--- src/rtl/input_vc_buffer_if.sv ---
// Handshake bundle between an input VC buffer and its upstream link / prioritizers.
// master = buffer side, slave = environment side (upstream, arbiters).
interface input_vc_buffer_if #(
  parameter int DATA_WIDTH = 64
);
  logic                  si;
  logic [DATA_WIDTH-1:0] di;
  logic [1:0]            ri;
  logic                  req_fwd;
  logic                  req_eject;
  logic                  grant_fwd;
  logic                  grant_eject;
  logic [DATA_WIDTH-1:0] dout;

  modport master (
    input  si, di, grant_fwd, grant_eject,
    output ri, req_fwd, req_eject, dout
  );

  modport slave (
    output si, di, grant_fwd, grant_eject,
    input  ri, req_fwd, req_eject, dout
  );
endinterface

--- src/rtl/input_vc_buffer.sv ---
// Two-slot (even/odd VC) ring input buffer; polarity picks the VC allowed to
// request the forward or eject prioritizer, and the hop count is decremented on the way out.
module input_vc_buffer #(
  parameter int DATA_WIDTH = 64
) (
  input  logic                  clk,
  input  logic                  reset,
  input  logic                  polarity,
  input_vc_buffer_if.master     bus
);
  logic [1:0][DATA_WIDTH-1:0] slot_q, slot_d;
  logic [1:0]                 full_q, full_d;

  logic                  act_full;
  logic [DATA_WIDTH-1:0] act_pkt;
  logic [7:0]            act_hop;
  logic                  req_fwd, req_eject, deq, wr_vc, wr;
  logic [DATA_WIDTH-1:0] dout;

  // Outputs are forced to their idle values while reset is held, not just after the edge.
  assign act_full  = full_q[polarity] & reset;
  assign act_pkt   = slot_q[polarity];
  assign act_hop   = act_pkt[55:48];
  assign req_fwd   = act_full & (act_hop != 8'd0);
  assign req_eject = act_full & (act_hop == 8'd0);
  assign deq       = (req_fwd & bus.grant_fwd) | (req_eject & bus.grant_eject);
  assign wr_vc     = bus.di[63];
  assign wr        = bus.si & ~full_q[wr_vc];

  always_comb begin
    dout = act_pkt;
    if (act_hop != 8'd0) dout[55:48] = act_hop - 8'd1;
    if (!act_full) dout = '0;
  end

  // Write and dequeue can never target the same slot: one needs it empty, the other full.
  always_comb begin
    full_d = full_q;
    slot_d = slot_q;
    if (deq) full_d[polarity] = 1'b0;
    if (wr) begin
      full_d[wr_vc] = 1'b1;
      slot_d[wr_vc] = bus.di;
    end
  end

  always_ff @(posedge clk) begin
    if (!reset) begin
      full_q <= '0;
      slot_q <= '0;
    end else begin
      full_q <= full_d;
      slot_q <= slot_d;
    end
  end

  assign bus.ri        = reset ? ~full_q : 2'b11;
  assign bus.req_fwd   = req_fwd;
  assign bus.req_eject = req_eject;
  assign bus.dout      = dout;
endmodule

--- src/flat_wrapper.sv ---
// flat-port wrapper written by rule: the top's interface ports become plain ports
module input_vc_buffer_flat 
#(
  parameter int DATA_WIDTH = 64
)
  (clk, reset, polarity, bus_si, bus_di, bus_grant_fwd, bus_grant_eject, bus_ri, bus_req_fwd, bus_req_eject, bus_dout);
  input_vc_buffer_if #(.DATA_WIDTH(DATA_WIDTH)) bus_i ();
  input  logic clk;
  input  logic reset;
  input  logic polarity;
  input wire logic [$bits(bus_i.si)-1:0] bus_si;
  input wire logic [$bits(bus_i.di)-1:0] bus_di;
  input wire logic [$bits(bus_i.grant_fwd)-1:0] bus_grant_fwd;
  input wire logic [$bits(bus_i.grant_eject)-1:0] bus_grant_eject;
  output wire logic [$bits(bus_i.ri)-1:0] bus_ri;
  output wire logic [$bits(bus_i.req_fwd)-1:0] bus_req_fwd;
  output wire logic [$bits(bus_i.req_eject)-1:0] bus_req_eject;
  output wire logic [$bits(bus_i.dout)-1:0] bus_dout;
  assign bus_i.si = bus_si;
  assign bus_i.di = bus_di;
  assign bus_i.grant_fwd = bus_grant_fwd;
  assign bus_i.grant_eject = bus_grant_eject;
  assign bus_ri = bus_i.ri;
  assign bus_req_fwd = bus_i.req_fwd;
  assign bus_req_eject = bus_i.req_eject;
  assign bus_dout = bus_i.dout;
  input_vc_buffer #(.DATA_WIDTH(DATA_WIDTH)) u_core (.clk(clk), .reset(reset), .polarity(polarity), .bus(bus_i));
endmodule
--- config.mk ---
export PLATFORM = asap7
export DESIGN_NAME = input_vc_buffer_flat
export DESIGN_NICKNAME = d
export VERILOG_FILES = /design/src/rtl/input_vc_buffer_if.sv /design/src/rtl/input_vc_buffer.sv /design/src/flat_wrapper.sv
export SDC_FILE = /design/constraint.sdc
export NUM_CORES = 1
export LEC_CHECK = 0
export CAP_MARGIN = 5
export CORE_UTILIZATION = 60
export CORNER = TC
export CTS_CLUSTER_DIAMETER = 40
export DETAILED_ROUTE_END_ITERATION = 10
export DONT_BUFFER_PORTS = 1
export MAX_ROUTING_LAYER = M5
export PLACE_DENSITY = 0.87
export SYNTH_ARGS = -nofsm -noshare
export SYNTH_HDL_FRONTEND = slang
export SYNTH_SLANG_ARGS = --single-unit
--- constraint.sdc ---
# times in ps, capacitances in fF
create_clock -name clk -period 280 [get_ports clk]
set_clock_uncertainty 20 [all_clocks]
set_input_delay 14 -clock clk [delete_from_list [all_inputs] [get_ports clk]]
set_output_delay 14 -clock clk [all_outputs]
set_load 1 [all_outputs]
==> impl_metrics.json <==
{
  "core_um2": 137.3,
  "hold_viol": 13,
  "reg2reg_from": "u_core.full_q[1]$_SDFF_PN0_",
  "grt_setup_unrepaired": "true",
  "grt_first_pass_wirelength_um": 3070,
  "outcome": "finished with violations",
  "start_kind": "flip-flop",
  "synth_nets": 691,
  "worstPathArrival_ps": 308,
  "grt_max_degree": 128,
  "leakage_nw": 104.7,
  "hpwl_um": 1072,
  "dp.cells": 666,
  "cts_root_buf": "BUFx4",
  "drc": 0,
  "holdWs_ps": -28.29,
  "dp_slack_ps": 26.03,
  "crit_end": "bus_dout[48]",
  "drive_above_1_share": 0.5722,
  "setup_viol": 91,
  "vias": 7660,
  "grt_pass1_vias": 6097,
  "criticalPathCategory": "flip-flop to primary output",
  "reg2reg_depth": 6,
  "timing.slew.headroom": 0.3471,
  "clkTransAtPathRegs_ps": 16,
  "synth.largest_area_cell": "DFFHQNx1",
  "critPathMaxStageDelay_ps": 59,
  "power.density_nw_per_um2": 13030,
  "routed_wl_um": 2511,
  "syn-cell-area_um2": 84.55,
  "layout_setup_ws_ps": -62.02,
  "synth_cell_types": 24,
  "start_util": 0.6158,
  "worstSetupStartpoint": "u_core.slot_q[49]$_SDFFE_PN0P_",
  "rr_endpoint": "u_core.slot_q[99]$_SDFFE_PN0P_",
  "syn_avg_cell_area_um2": 0.1361,
  "tightest_slew_ps": 208.9,
  "synthArstFlopShare": 0,
  "period_share": 1.222,
  "die_y_um": 13.87,
  "netlist.area_leader.share": 0.4484,
  "grt_overflow": 0,
  "cp_slowest_cell": "DFFHQNx1",
  "cts_sinks": 130,
  "wl_m2_um": 781,
  "via_per_inst": 7.351,
  "die_w_um": 13.87,
  "finalPower_mw": 1.528,
  "cts_made_buffers": 17,
  "worstPathRequired_ps": 246,
  "ys_top_cells_by_count": "DFFHQNx1, NAND2x1, OA211x2, INVx1, AO22x1",
  "drv_slew": 0,
  "first_iter_violations": 244,
  "violations": "hold timing, setup timing",
  "clockBufferDepth": 2,
  "port_buffers": 0,
  "syn_inst": 621,
  "route.m4.wl_um": 259,
  "ios": 138,
  "synth.most_common_cell": "DFFHQNx1",
  "ff2ff_setup_slack_ps": -9,
  "clock_latency_ps": 83,
  "cts_tree": "done",
  "synth-main-ff-cell": "DFFHQNx1",
  "htree_num_levels": 4,
  "yosys_register_bits": 130,
  "area_delta_synth_final_pct": 38.71,
  "drtAntennaViolNets": 0,
  "wl_per_cell_um": 2.410,
  "antenna_cells": 0,
  "grt_usage": 0.1617,
  "drt_first_pass_iters": 4,
  "nFillCells": 427,
  "dieArea_um2": 192.4,
  "gp_congestion": 0.6089,
  "ys_seq_area_frac": 0.4484,
  "post_dp_cell_area_um2": 84.35,
  "worstPathMaxFanout": 8,
  "irDropWorstVdd_uv": 7404,
  "cap_viol_max_count": 0,
  "end_kind": "primary output",
  "hp-class": "input port to flip-flop",
  "min_period_ps": 342.0,
  "synth_area_leaders": "DFFHQNx1, OA211x2, NAND2x1, AO22x1, BUFx2",
  "cp_num_buf_inv": 0,
  "layout.nets": 1013,
  "rows": 43,
  "clock.fmax_mhz": 2924,
  "fin_cells": 1042,
  "finalCoreUtilization": 0.8542,
  "yosysWarnings": 1,
  "cp.depth": 5,
  "cpMostUsedCell": "AND2x2",
  "wl_m3_um": 1349,
  "path_delay_family": "simple AND/OR/NAND/NOR gates",
  "cp_cell_sequence": "AND2x2, AO33x2, AND5x2, NOR2x2, AND2x2",
  "design_area_um2": 117.3
}
==> what timing repair did <==
item	in CTS	in global routing
gates resized for setup	33	11
hold buffers	145	175
setup buffers	10	4
pin swaps	12	4
hold endpoints to repair	130	130
cloned	8	3
endpoints found under the setup margin	66	99
==> state kept, by name (all words and copies together) (netlist names) <==
signal	cells
u_core.full_q	2
u_core.slot_q	128
==> final cells by class <==
class	count	area, um^2	share of cell area
clock inverters	4	0.2916	0.002486
inverters	72	3.222	0.02747
multi-input cells	366	39.85	0.3398
clock buffers	28	5.613	0.04786
flip-flops and latches	130	37.91	0.3232
well taps	86	2.508	0.02138
repair buffers	356	27.89	0.2378
==> layer usage <==
layer,part of all wire,up-vias,GRT usage
M7,0,-,-
M1,-,2806,-
M4,0.10,131,0.04124
M3,0.54,679,0.2583
M2,0.31,4044,0.2600
M6,0,0,-
M5,0.048,0,0.04559
==> power breakdown <==
group	internal [mW]	leakage [nW]	switching, mW	total [mW]
clock network	0.415	8.61	0.229	0.644
registers	0.599	29.1	0.0237	0.623
logic	0.149	67.0	0.113	0.262
total	1.16	105	0.365	1.53
==> worst min-delay path by stage <==
| stage | cells past startpoint | slack [ps] | end | from |
|---|---|---|---|---|
| CTS | 2 | -66 | u_core.slot_q[17]$_SDFFE_PN0P_ | bus_di[17] |
| global route | 4 | -31 | u_core.slot_q[47]$_SDFFE_PN0P_ | bus_di[47] |
| floorplan | 1 | 3 | u_core.slot_q[51]$_SDFFE_PN0P_ | bus_di[51] |
| finish | 4 | -28 | u_core.slot_q[51]$_SDFFE_PN0P_ | bus_di[51] |
| detailed placement | 1 | 3 | u_core.slot_q[50]$_SDFFE_PN0P_ | bus_di[50] |
| global placement | 1 | 3 | u_core.slot_q[49]$_SDFFE_PN0P_ | bus_di[49] |
==> worst register-to-register path, stage by stage, from the launching register on <==
cell and delay, ps:
DFFHQNx1 60, BUFx3 27, INVx1 13, OR3x2 52, BUFx16f 34, NAND2x1 41, OA211x2 29
==> cell usage in the layout, fill, tap and decap left out <==
| cell type | Yosys | final |
|---|---|---|
| AND2x4 | 0 | 3 |
| INVx4 | 1 | 1 |
| NAND3x1 | 2 | 2 |
| AND5x2 | 1 | 1 |
| AO33x2 | 1 | 1 |
| AND2x2 | 17 | 14 |
| AND3x2 | 2 | 2 |
| AND3x4 | 0 | 1 |
| OA21x2 | 2 | 2 |
| OR3x1 | 8 | 7 |
| AND5x1 | 1 | 1 |
| NOR2x2 | 1 | 1 |
| BUFx16f | 0 | 2 |
| AO22x1 | 63 | 63 |
| INVx2 | 0 | 2 |
| BUFx8 | 0 | 1 |
| BUFx10 | 0 | 18 |
| BUFx3 | 0 | 18 |
| AOI211x1 | 1 | 1 |
| AOI221x1 | 1 | 1 |
| XNOR2x2 | 5 | 5 |
| NOR2x1 | 2 | 2 |
| DFFHQNx1 | 130 | 130 |
| AO21x1 | 10 | 6 |
| INVx1 | 71 | 69 |
| NAND2x1 | 122 | 122 |
| INVx3 | 0 | 4 |
| BUFx6f | 2 | 12 |
| AO21x2 | 0 | 4 |
| OA211x2 | 120 | 121 |
| AND3x1 | 4 | 3 |
| BUFx24 | 0 | 3 |
| AOI21x1 | 2 | 2 |
| BUFx4 | 0 | 2 |
| BUFx4f | 0 | 6 |
| OR3x2 | 0 | 1 |
| BUFx2 | 52 | 322 |
==> stage by stage <==
stage / TNS (ps) / hold slack (ps)
floorplan: 0 / 3.096
global placement: 0 / 3.269
detailed placement: 0 / 3.440
CTS: -2273 / -66.46
global route: -3419 / -31.47
finish: -3040 / -28.29
==> cells by family (layout without fill, tap and decap cells) <==
family,after synthesis,after routing,synth area share
compound gates,200,201,0.2850
xor+xnor,5,5,0.009484
simple gates,160,160,0.1711
flops,130,130,0.4484
buf+inv,126,460,0.08605
Power figures use the tool's default switching activity.
